[config.mk]
export PLATFORM = asap7
export DESIGN_NAME = light_sel_sequencer
export DESIGN_NICKNAME = d
export VERILOG_FILES = /design/src/rtl/light_sel_sequencer.sv
export SDC_FILE = /design/constraint.sdc
export NUM_CORES = 1
export LEC_CHECK = 0
export ABC_AREA = 1
export BUFFER_PORTS_ARGS = -buffer_cell BUFx3_ASAP7_75t_R
export CORE_UTILIZATION = 50
export CORNER = BC
export DETAILED_ROUTE_END_ITERATION = 8
export PLACE_DENSITY = 0.73
export SETUP_SLACK_MARGIN = 10.0
export SYNTH_ARGS = -nofsm -noshare
export SYNTH_HDL_FRONTEND = slang
export SYNTH_SLANG_ARGS = --single-unit
[constraint.sdc]
# times in ps, capacitances in fF
create_clock -name clk -period 201 [get_ports clk]
set_input_delay 10.05 -clock clk [delete_from_list [all_inputs] [get_ports clk]]
set_output_delay 10.05 -clock clk [all_outputs]
set_load 5 [all_outputs]
[src/rtl/light_sel_sequencer.sv]
// Prescaled 0..MAX_SEL selector with run/pause/stop and preset; optional count-down via LIGHT_SEQ_REVERSE_EN.
// Latency: start sampled at edge t gives busy after t; first step visible after edge t+CLK_DIV.
// Backpressure: load_ready is low in RUN; the requester holds load_valid until IDLE or PAUSE.
module light_sel_sequencer #(
  parameter int CLK_DIV = 50_000_000,
  parameter int MAX_SEL = 59
) (
  input  logic       clk,
  input  logic       rst_n,
  input  logic       start,
  input  logic       stop,
  input  logic       load_valid,
  input  logic [5:0] load_value,
`ifdef LIGHT_SEQ_REVERSE_EN
  input  logic       dir,
`endif
  output logic       load_ready,
  output logic [5:0] sel,
  output logic       step_pulse,
  output logic       wrap,
  output logic       busy
);

  localparam int PW = (CLK_DIV > 1) ? $clog2(CLK_DIV) : 1;
  localparam logic [PW-1:0] PRE_LAST = PW'(CLK_DIV - 1);
  localparam logic [5:0]    SEL_MAX  = 6'(MAX_SEL);

  typedef enum logic [1:0] {IDLE, RUN, PAUSE} state_t;

  state_t        state, state_nxt;
  logic [PW-1:0] pre, pre_nxt;
  logic [5:0]    sel_nxt;
  logic          step_nxt, wrap_nxt, do_step, down;

`ifdef LIGHT_SEQ_REVERSE_EN
  assign down = dir;
`else
  assign down = 1'b0;
`endif

  assign load_ready = (state != RUN);
  assign busy       = (state == RUN);

  always_comb begin
    state_nxt = state;
    pre_nxt   = pre;
    sel_nxt   = sel;
    step_nxt  = 1'b0;
    wrap_nxt  = 1'b0;
    do_step   = 1'b0;

    // stop always has priority over start and over a terminal prescaler
    case (state)
      IDLE: begin
        pre_nxt = '0;
        if (start && !stop) state_nxt = RUN;
      end
      RUN: begin
        if (stop) begin
          state_nxt = PAUSE;
        end else if (pre == PRE_LAST) begin
          pre_nxt = '0;
          do_step = 1'b1;
        end else begin
          pre_nxt = pre + PW'(1);
        end
      end
      PAUSE: begin
        if (stop) begin
          state_nxt = IDLE;
          pre_nxt   = '0;
        end else if (start) begin
          state_nxt = RUN;
        end
      end
      default: state_nxt = IDLE;
    endcase

    if (do_step) begin
      step_nxt = 1'b1;
      if (down) begin
        if (sel == 6'd0) begin
          sel_nxt  = SEL_MAX;
          wrap_nxt = 1'b1;
        end else begin
          sel_nxt = sel - 6'd1;
        end
      end else begin
        if (sel == SEL_MAX) begin
          sel_nxt  = 6'd0;
          wrap_nxt = 1'b1;
        end else begin
          sel_nxt = sel + 6'd1;
        end
      end
    end

    // load only happens outside RUN, so it never collides with a step
    if (load_valid && load_ready) begin
      sel_nxt = (load_value > SEL_MAX) ? SEL_MAX : load_value;
      pre_nxt = '0;
    end
  end

  always_ff @(posedge clk) begin
    if (!rst_n) begin
      state      <= IDLE;
      pre        <= '0;
      sel        <= 6'd0;
      step_pulse <= 1'b0;
      wrap       <= 1'b0;
    end else begin
      state      <= state_nxt;
      pre        <= pre_nxt;
      sel        <= sel_nxt;
      step_pulse <= step_nxt;
      wrap       <= wrap_nxt;
    end
  end

endmodule

==> metrics.cfg, run 1 <==
[power_and_ir_drop]
total_power_mw=0.529
power.share.clock=0.284
combinationalPowerShare=0.189
powerDensity_nw_per_um2=11100
power.sequential.fraction=0.528
cellInternalPower_mw=0.374
switching_power_mw=0.155
switching_share=0.293
cellLeakagePower_nw=30.7
irDropWorstVdd_uv=3410

[cells_and_area]
drive_above_1_share=0.337
stdcell_area_sq_um=47.7
final_cells=474
finish.utilization=0.623
fin_nets=421
insertedDiodeCount=0
area.growth.synth_to_final_pct=20.0
layout.filler_cells=403
commonest_non_fill_non_tap_cells_in_the_layout=55 x NAND2x1, 55 x BUFx3, 53 x NOR2x1, 48 x INVx1, 31 x DFFHQNx1

[sta]
report.final.setup_viol=0
slew_violations=0
timing.clock.skew_ps=3.22
fmax_mhz=5340
worstMarginPinSlew_ps=49.0
max_slew_margin=0.847
setup_ws_ps=13.7
finalHoldViolations=0
grt_setup_unrepaired=true
fin_hold_ws_ps=6.17
timing.setup.tns_ps=0
final_min_period_ps=187
layout_worst_path_cycle_share=0.932

[clock_tree]
clkSinkCount=36
cts_root_buf=BUFx2
clk_latency_ps=39
clock_tree_from_tritoncts=done
max-clock-path-buffers=2
cts_inserted_buffers=5
clk_transition_reported_paths_ps=25
htreeDepth=2

[critical_path]
cell_by_cell_trace_of_the_critical_path=INVx2, AND3x1, INVx1, AOI21x1, BUFx6f, NAND2x1, AOI21x1
crit_path_required_time_ps=229
critPathCaptureType=register
worstPathMaxFanout=6
critPathMostFrequentCell=AOI21x1
cp_data_arrival_time_ps=215
cp_slowest_cell=DFFHQNx1
slowest_delay_ps=43
startpoint_type=register
worst-setup-path-type=reg -> reg

[place]
placement.io_buffers=20
gp_congestion=0.587
placement.setup.worst_slack_ps=-0.132
detailedPlacementHpwl_microns=567
postPlaceCellArea_sq_um=44.6
place_inst=442

[yosys]
postSynthNetCount=354
synth_ff_type=DFFHQNx1
share_of_the_yosys_chip_area_belonging_to_registers=0.264
syn-instance-count=343
synth.ff_latch_count=36
yosysTopAreaCellShare=0.264
synthesis.area_sq_um=39.7
netlist_top_cells_area=DFFHQNx1 26%, NOR2x1 12%, NAND2x1 12%
asyncSetResetFlopFracSynth=0
synth.lib_cells_used.distinct=30
syn_area_per_cell_sq_um=0.116
synthDominantAreaCellType=DFFHQNx1
yosysWarningCount=1

[floorplanning]
num_io_pins=21
row_count=32
start_util=0.519
die-area_sq_um=119
die_width_microns=10.9
fp.coreArea_sq_um=76.5
die_height_microns=10.9

[drt]
wl_m3_microns=345
vias_per_cell=6.17
detail_route.iter0.violations=48
drt_pre_antenna_iters=3
wl_m2_microns=307
detailroute.wirelength.m4_microns=64
vias=2924
route.detailed.drc=0
antenna_violating_nets_post_route=0
routed_wire_length_per_instance_microns=1.54
routed_wirelength_microns=732

[global_route]
maximum_number_of_pins_on_one_net_before_global_route_repair=12
gr-total-overflow=0
grt_pass1_wl_microns=1200
grt_pass1_vias=2741
m4_usage=0.0204
globalRoutem2Util=0.184
gr-usage-m3=0.148
peak_usage_layer_in_the_global_routing_report=M2
grt_use_total=0.0762

[job]
timing.max_cap.violations=0

[run_status]
run_status=complete, no violations

[min_path]
hold_class=in -> reg

cells by family (layout without fill, tap and decap cells):
| kind of cell | Yosys count | after routing | share of synthesized area |
|---|---|---|---|
| buffers and inverters | 59 | 126 | 0.0774 |
| AOI/OAI and AO/OA | 61 | 61 | 0.174 |
| and+or+nand+nor | 176 | 176 | 0.440 |
| xor gates and xnor gates | 11 | 11 | 0.0444 |
| DFF | 36 | 36 | 0.264 |
timing repair:
| item | in CTS | in global routing |
|---|---|---|
| pin swaps | 4 | 5 |
| hold endpoints to repair | 9 | 0 |
| setup buffers | 5 | 10 |
| gates resized for setup | 3 | 6 |
| cloned | 0 | 0 |
| endpoints found under the setup margin | 13 | 16 |
| hold buffers | 10 | 0 |
cell type report:
type                    count  area (sq um)  share of cell area
multi-input cells         248          26.4               0.553
flip-flops and latches     36          10.6               0.222
repair buffers             68          5.98               0.125
inverters                  51          2.32              0.0486
well taps                  64          1.87              0.0391
clock buffers               7         0.598              0.0125
synthesized netlist by cell type (4+ instances only):
| cell type | number |
|---|---|
| OA21x2 | 4 |
| OR4x1 | 4 |
| INVx1 | 48 |
| OA211x2 | 4 |
| NOR3x1 | 10 |
| AO21x1 | 9 |
| AND3x1 | 8 |
| NOR2x1 | 56 |
| OAI21x1 | 21 |
| AND2x2 | 16 |
| AOI21x1 | 18 |
| NAND3x1 | 8 |
| OR2x2 | 4 |
| BUFx2 | 4 |
| NOR2x2 | 8 |
| NAND2x1 | 55 |
| DFFHQNx1 | 36 |
| XOR2x2 | 9 |
flip-flops by register name, indices dropped and copies added (netlist names):
name        cells
sel             6
step_pulse      1
state           2
wrap            1
pre            26
path summary, 6_finish.rpt:
kind / start / end / slack (ps) / cells after the start
worst min-delay path: load_value[0] / sel[0] / 6 / 6
worst max register to register: state[0] / pre[17] / 14 / 7
worst min register to register: pre[16] / pre[16] / 45 / 1
worst max-delay path: state[0] / pre[17] / 14 / 7
critical path: cells and delay by family, from the launching register on:
family | cells | cell delay [ps]
buffers and inverters | 3 | 59
AND/OR/NAND/NOR | 2 | 45
flip-flops | 1 | 43
AO/OA/AOI/OAI | 2 | 25
layer usage:
layer / share of wire / up-vias
M4: 0.087 / 17
M3: 0.47 / 127
M7: 0 / -
M6: 0 / 0
M1: - / 1215
M2: 0.42 / 1565
M5: 0.018 / 0
power by group through the flow:
stage / sequential [mW] / clock (mW) / combinational [mW]
final: 0.279 / 0.150 / 0.0997
after CTS: 0.279 / 0.151 / 0.0987
after global routing: 0.280 / 0.158 / 0.104
after floorplan: 0.290 / 0 / 0.0706
after detailed placement: 0.290 / 0 / 0.0920
after global placement: 0.290 / 0 / 0.0914
Note: power is estimated with default switching activity, not from simulation.
==> run 2, diff against run 1 <==
- REMOVE_ABC_BUFFERS: default -> 1
==> run 2 against run 1 <==
Compared with the run above:
- first-iteration DRC count down 15%
- highest routed layer unchanged
- count of clock-buffer cells in the layout increased by 1
- die area did not move
- clock power is essentially flat
==> metrics.cfg, run 2 (synthesized netlist as in run 1, its figures left out) <==
[run_status]
run_status=complete, no violations

[floorplanning]
die_height_microns=10.9  ; unchanged
die_width_microns=10.9  ; unchanged
num_io_pins=21  ; unchanged
start_util=0.519  ; unchanged
die-area_sq_um=119  ; unchanged
row_count=32  ; unchanged
fp.coreArea_sq_um=76.5  ; unchanged

[cells_and_area]
largest_register_ff_count=26  ; unchanged
drive_above_1_share=0.335  ; -0.00163
regMostFlops=pre
commonest_non_fill_non_tap_cells_in_the_layout=55 x BUFx3, 54 x NOR2x1, 54 x NAND2x1, 47 x INVx1, 34 x DFFHQNx1
area.growth.synth_to_final_pct=20.4
finish.utilization=0.625  ; +0.00191
layout.cells.most_common=BUFx3
largestRegisters=pre: 26 flops, sel: 6 flops, state: 2 flops
final_cells=476  ; +0.42%
fin_nets=422  ; +0.24%
insertedDiodeCount=0  ; unchanged

[critical_path]
cell_by_cell_trace_of_the_critical_path=NOR2x2, NAND2x2, BUFx3, NOR3x1, AND2x2, NAND2x1, OAI21x1, AOI21x1
rrSetupSlack_ps=11  ; -2 ps
startpoint_type=register
crit_path_required_time_ps=231  ; +2 ps
worstPathMaxFanout=5  ; -1
cp_data_arrival_time_ps=220  ; +5 ps
critical_path.n_buffers_inverters=1  ; -2
cp_slowest_cell=DFFHQNx1
crit_start=pre[0]
worst-setup-path-type=reg -> reg
critPathCaptureType=register
slowest_delay_ps=47  ; +4 ps
cpLargestDelayFamily=simple AND/OR/NAND/NOR gates
r2r_startpoint=pre[0]

[drt]
wl_m2_microns=327  ; +6.5%
routed_wire_length_per_instance_microns=1.60  ; +3.7%
antenna_violating_nets_post_route=0  ; unchanged
vias_per_cell=6.27  ; +1.7%
detailroute.wirelength.m4_microns=49  ; -23%
wl_m3_microns=373  ; +8.1%
routed_wirelength_microns=762  ; +4.1%
detail_route.iter0.violations=41  ; -15%
top_layer_used=M5
route.detailed.drc=0  ; unchanged
vias=2986  ; +2.1%
drt_pre_antenna_iters=2  ; -1

[power_and_ir_drop]
irDropWorstVdd_uv=2720  ; -20%
cellLeakagePower_nw=30.8  ; +0.49%
total_power_mw=0.530  ; +0.13%
powerDensity_nw_per_um2=11100  ; -0.17%

[min_path]
hold_class=in -> reg
timing.hold.worst.start=load_value[1]

[sta]
setup_ws_ps=11.3  ; -2.32 ps
grt_setup_unrepaired=true
timing.clock.skew_ps=3.65  ; +0.425 ps
finalHoldViolations=0  ; unchanged
final_min_period_ps=190  ; +2.32 ps
worstMarginPinSlew_ps=48.2  ; -0.852 ps
max_slew_margin=0.850  ; +0.00266
fmax_mhz=5270  ; -1.2%
layout_worst_path_cycle_share=0.944  ; +0.0115
slew_violations=0  ; unchanged
report.final.setup_viol=0  ; unchanged

[clock_tree]
clk_transition_reported_paths_ps=24  ; about the same
clk_latency_ps=39  ; about the same
htreeDepth=2  ; unchanged
clock_tree_from_tritoncts=done
clkSinkCount=36  ; unchanged
cts_root_buf=BUFx2
cts_inserted_buffers=5  ; unchanged
max-clock-path-buffers=2  ; unchanged

[global_route]
grt_pass1_wl_microns=1240  ; +3.3%
grt_pass1_vias=2762  ; +0.77%
maximum_number_of_pins_on_one_net_before_global_route_repair=12  ; unchanged
grt_use_total=0.0783  ; +0.00206
gr-total-overflow=0  ; unchanged

[place]
place_inst=442  ; unchanged
gp_congestion=0.569  ; -3.0%
placement.setup.worst_slack_ps=-0.933  ; -0.801 ps
placement.io_buffers=20  ; unchanged
detailedPlacementHpwl_microns=596  ; +5.1%

[job]
timing.max_cap.violations=0  ; unchanged

==> run 2: worst paths after layout <==
check / to / cells past startpoint
setup / recovery: pre[16] / 8
hold / removal: sel[1] / 6
setup reg to reg: pre[16] / 8
hold reg to reg: pre[16] / 2
==> run 2: final cells by class <==
class                   count  area (sq um)
fillers                   432          28.7
multi-input cells         248          26.4
flip-flops and latches     36          10.5
repair buffers             69          6.12
inverters                  51          2.33
well taps                  64          1.87
clock buffers               8         0.627
==> run 2: what timing repair did <==
action	in CTS	in global routing
setup buffers	5	11
endpoints found under the setup margin	13	17
gates resized for setup	1	6
endpoints found under the hold margin	9	0
hold buffers	10	0
gates cloned	0	0
pin swaps	0	9
==> run 2: stage by stage <==
stage               cell area, sq um  hold slack [ps]  TNS (ps)
floorplan                       39.0             9.48      -132
global placement                44.6             29.3         0
detailed placement              44.6             29.8     -1.82
CTS                             46.5             5.70         0
global route                    47.8             3.74         0
finish                          47.8             5.93         0
==> run 2: metal layers <==
layer / up-vias / global-route usage
M7: - / 0
M6: 0 / 0
M1: 1218 / -
M2: 1630 / 0.193
M5: 0 / 0.0170
M4: 21 / 0.0164
M3: 117 / 0.153
==> run 2: report_power, final <==
part	leakage (nW)	total, mW	switching (mW)	internal [mW]
Sequential	6.01	0.279	0.00529	0.274
Combinational	24.4	0.101	0.0579	0.0429
Clock	0.391	0.150	0.0915	0.0581
==> run 2: tightest hold or removal path, cell delays in order <==
cell and delay (ps):
BUFx2 10, BUFx3 12, OAI21x1 8, OAI21x1 5, OAI21x1 5, AOI21x1 6
==> run 3, diff against run 2 <==
- PLACE_DENSITY: 0.73 -> 0.83
==> run 3 against run 2 <==
Compared with the run above:
- total power is 13% higher
- clock skew is 0.23 ps lower
- wire length is 2.2% higher
- worst setup slack better by 1.4 ps
==> metrics.cfg, run 3 (synthesized netlist as in run 1, its figures left out) <==
[min_path]
timing.hold.worst_path_depth=6  ; unchanged
hold_class=in -> reg
worstHoldEndpoint=sel[2]
timing.hold.worst.start=load_value[2]

[global_route]
gr-total-overflow=0  ; unchanged
grt_use_total=0.0791  ; +0.000854
maximum_number_of_pins_on_one_net_before_global_route_repair=13  ; +1
grt_pass1_wl_microns=1240  ; -0.32%
grt_pass1_vias=2788  ; +0.94%

[sta]
timing.clock.skew_ps=3.42  ; -0.227 ps
final_min_period_ps=188  ; -1.39 ps
setup_ws_ps=12.7  ; +1.39 ps
layout_worst_path_cycle_share=0.937  ; -0.00691
grt_setup_unrepaired=true
worstMarginPinSlew_ps=65.8  ; +17.7 ps
finalHoldViolations=0  ; unchanged
slew_violations=0  ; unchanged
fmax_mhz=5310  ; +0.74%
report.final.setup_viol=0  ; unchanged
fin_hold_ws_ps=3.72  ; -2.21 ps
max_slew_margin=0.794  ; -0.0552

[critical_path]
startpoint_type=register
rr_worst_depth=6  ; -2
cp_data_arrival_time_ps=217  ; -3 ps
crit_path_required_time_ps=229  ; -2 ps
rrSetupSlack_ps=13  ; about the same
worst_r2r_endpoint=pre[19]
worstPathMaxFanout=12  ; +7
r2r_startpoint=state[0]
worst-setup-path-type=reg -> reg
critPathCaptureType=register

[place]
placement.io_buffers=20  ; unchanged
gp_congestion=0.551  ; -3.2%
detailedPlacementHpwl_microns=586  ; -1.6%
placement.setup.worst_slack_ps=-1.84  ; -0.904 ps

[clock_tree]
htreeDepth=2  ; unchanged
clkSinkCount=36  ; unchanged
max-clock-path-buffers=2  ; unchanged
clk_latency_ps=40  ; about the same
cts_root_buf=BUFx2
clk_transition_reported_paths_ps=27  ; +4 ps
clock_tree_from_tritoncts=done
cts_inserted_buffers=5  ; unchanged

[power_and_ir_drop]
switching_share=0.273  ; -0.0193
irDropWorstVdd_uv=4480  ; +65%
powerDensity_nw_per_um2=12400  ; +12%
cellLeakagePower_nw=30.9  ; +0.34%
power.sequential.fraction=0.465  ; -0.062
power.share.clock=0.362  ; +0.080
switching_power_mw=0.164  ; +5.9%
combinationalPowerShare=0.173  ; -0.017
cellInternalPower_mw=0.437  ; +16%

[drt]
detail_route.iter0.violations=48  ; +17%
drt_pre_antenna_iters=4  ; +2
antenna_violating_nets_post_route=0  ; unchanged
vias=3000  ; +0.47%
routed_wire_length_per_instance_microns=1.63  ; +1.6%
routed_wirelength_microns=779  ; +2.2%
vias_per_cell=6.26  ; -0.16%
route.detailed.drc=0  ; unchanged

[cells_and_area]
insertedDiodeCount=0  ; unchanged
largest_register_ff_count=26  ; unchanged
commonest_non_fill_non_tap_cells_in_the_layout=59 x BUFx3, 55 x NAND2x1, 54 x NOR2x1, 48 x INVx1, 32 x DFFHQNx1
fin_nets=425  ; +0.71%
largestRegisters=pre: 26 flops, sel: 6 flops, state: 2 flops
layout.filler_cells=360  ; -17%
layout.cells.most_common=BUFx3
area.growth.synth_to_final_pct=21.5
drive_above_1_share=0.337  ; +0.00240
regMostFlops=pre

[floorplanning]
die_width_microns=10.9  ; unchanged
die_height_microns=10.9  ; unchanged
start_util=0.519  ; unchanged
row_count=32  ; unchanged
num_io_pins=21  ; unchanged
die-area_sq_um=119  ; unchanged
fp.coreArea_sq_um=76.5  ; unchanged

[job]
timing.max_cap.violations=0  ; unchanged

[run_status]
run_status=complete, no violations

[run 3: cell count changes in the layout (fill, tap and decap cells not counted)]
| cell | before | now |
|---|---|---|
| NAND2x2 | 4 | 3 |
| BUFx6f | 4 | 2 |
| BUFx24 | 0 | 1 |
| AO21x2 | 1 | 0 |
| INVx2 | 3 | 2 |
| DFFHQNx1 | 34 | 32 |
| NAND2x1 | 54 | 55 |
| DFFHQNx2 | 2 | 4 |
| AO21x1 | 8 | 9 |
| BUFx3 | 55 | 59 |
| INVx1 | 47 | 48 |
[run 3: layout make-up]
cell class	instances	area, sq um	share of cell area
multi-input cells	248	26.3	0.545
flip-flops and latches	36	10.6	0.219
repair buffers	72	6.25	0.130
inverters	51	2.32	0.0480
well taps	64	1.87	0.0387
clock buffers	8	0.991	0.0205
[run 3: stage by stage]
stage	std cells	cell area, sq um	util	total power [mW]	setup TNS [ps]
detailed placement	440	44.4	0.581	0.381	-5.35
CTS	465	46.9	0.613	0.597	0
floorplan	335	39.0	-	0.356	-132
global placement	440	44.4	0.581	0.381	0
global route	479	48.3	0.631	0.614	0
finish	479	48.3	0.631	0.600	0
[run 3: worst max-delay path by stage]
| stage | to | slack, ps | cells after the start | start |
|---|---|---|---|---|
| 4_1_cts | pre[17] | 10 | 8 | pre[9] |
| 5_1_grt | sel[5] | 7 | 9 | pre[1] |
| 3_5_place_dp | sel[4] | -2 | 8 | pre[0] |
| 2_1_floorplan | pre[16] | -32 | 7 | state[0] |
| 3_3_place_gp | sel[2] | 1 | 8 | pre[0] |
| 6_report | pre[19] | 13 | 6 | state[0] |
[run 3: power groups by stage]
| stage | registers [mW] | logic (mW) | clock network (mW) |
|---|---|---|---|
| 2_1_floorplan | 0.290 | 0.0660 | 0 |
| 3_3_place_gp | 0.290 | 0.0903 | 0 |
| 3_5_place_dp | 0.290 | 0.0912 | 0 |
| 4_1_cts | 0.279 | 0.0996 | 0.218 |
| 5_1_grt | 0.280 | 0.108 | 0.227 |
| 6_report | 0.279 | 0.104 | 0.217 |
[run 3: routing by layer]
metal	wire [microns]	up-vias	part of all wire	GRT usage
M6	0	0	0	0
M2	305	1605	0.39	0.186
M4	70	19	0.090	0.0197
M7	0	-	0	0
M3	389	152	0.50	0.161
M5	13	0	0.017	0.0160
M1	-	1224	-	-
[run 3: worst max-delay path, stage by stage, from the launching register on]
cell and delay (ps):
DFFHQNx1 44, INVx2 14, AO21x1 25, BUFx3 27, NOR3x1 28, AO21x1 23, AOI21x1 9
[run 3: timing repair]
action                                  CTS  global route
hold endpoints to repair                  9             0
endpoints found under the setup margin   13            18
resized for setup                         2             4
hold buffers                             11             0
pin swaps                                 2             7
setup buffers                             6            14
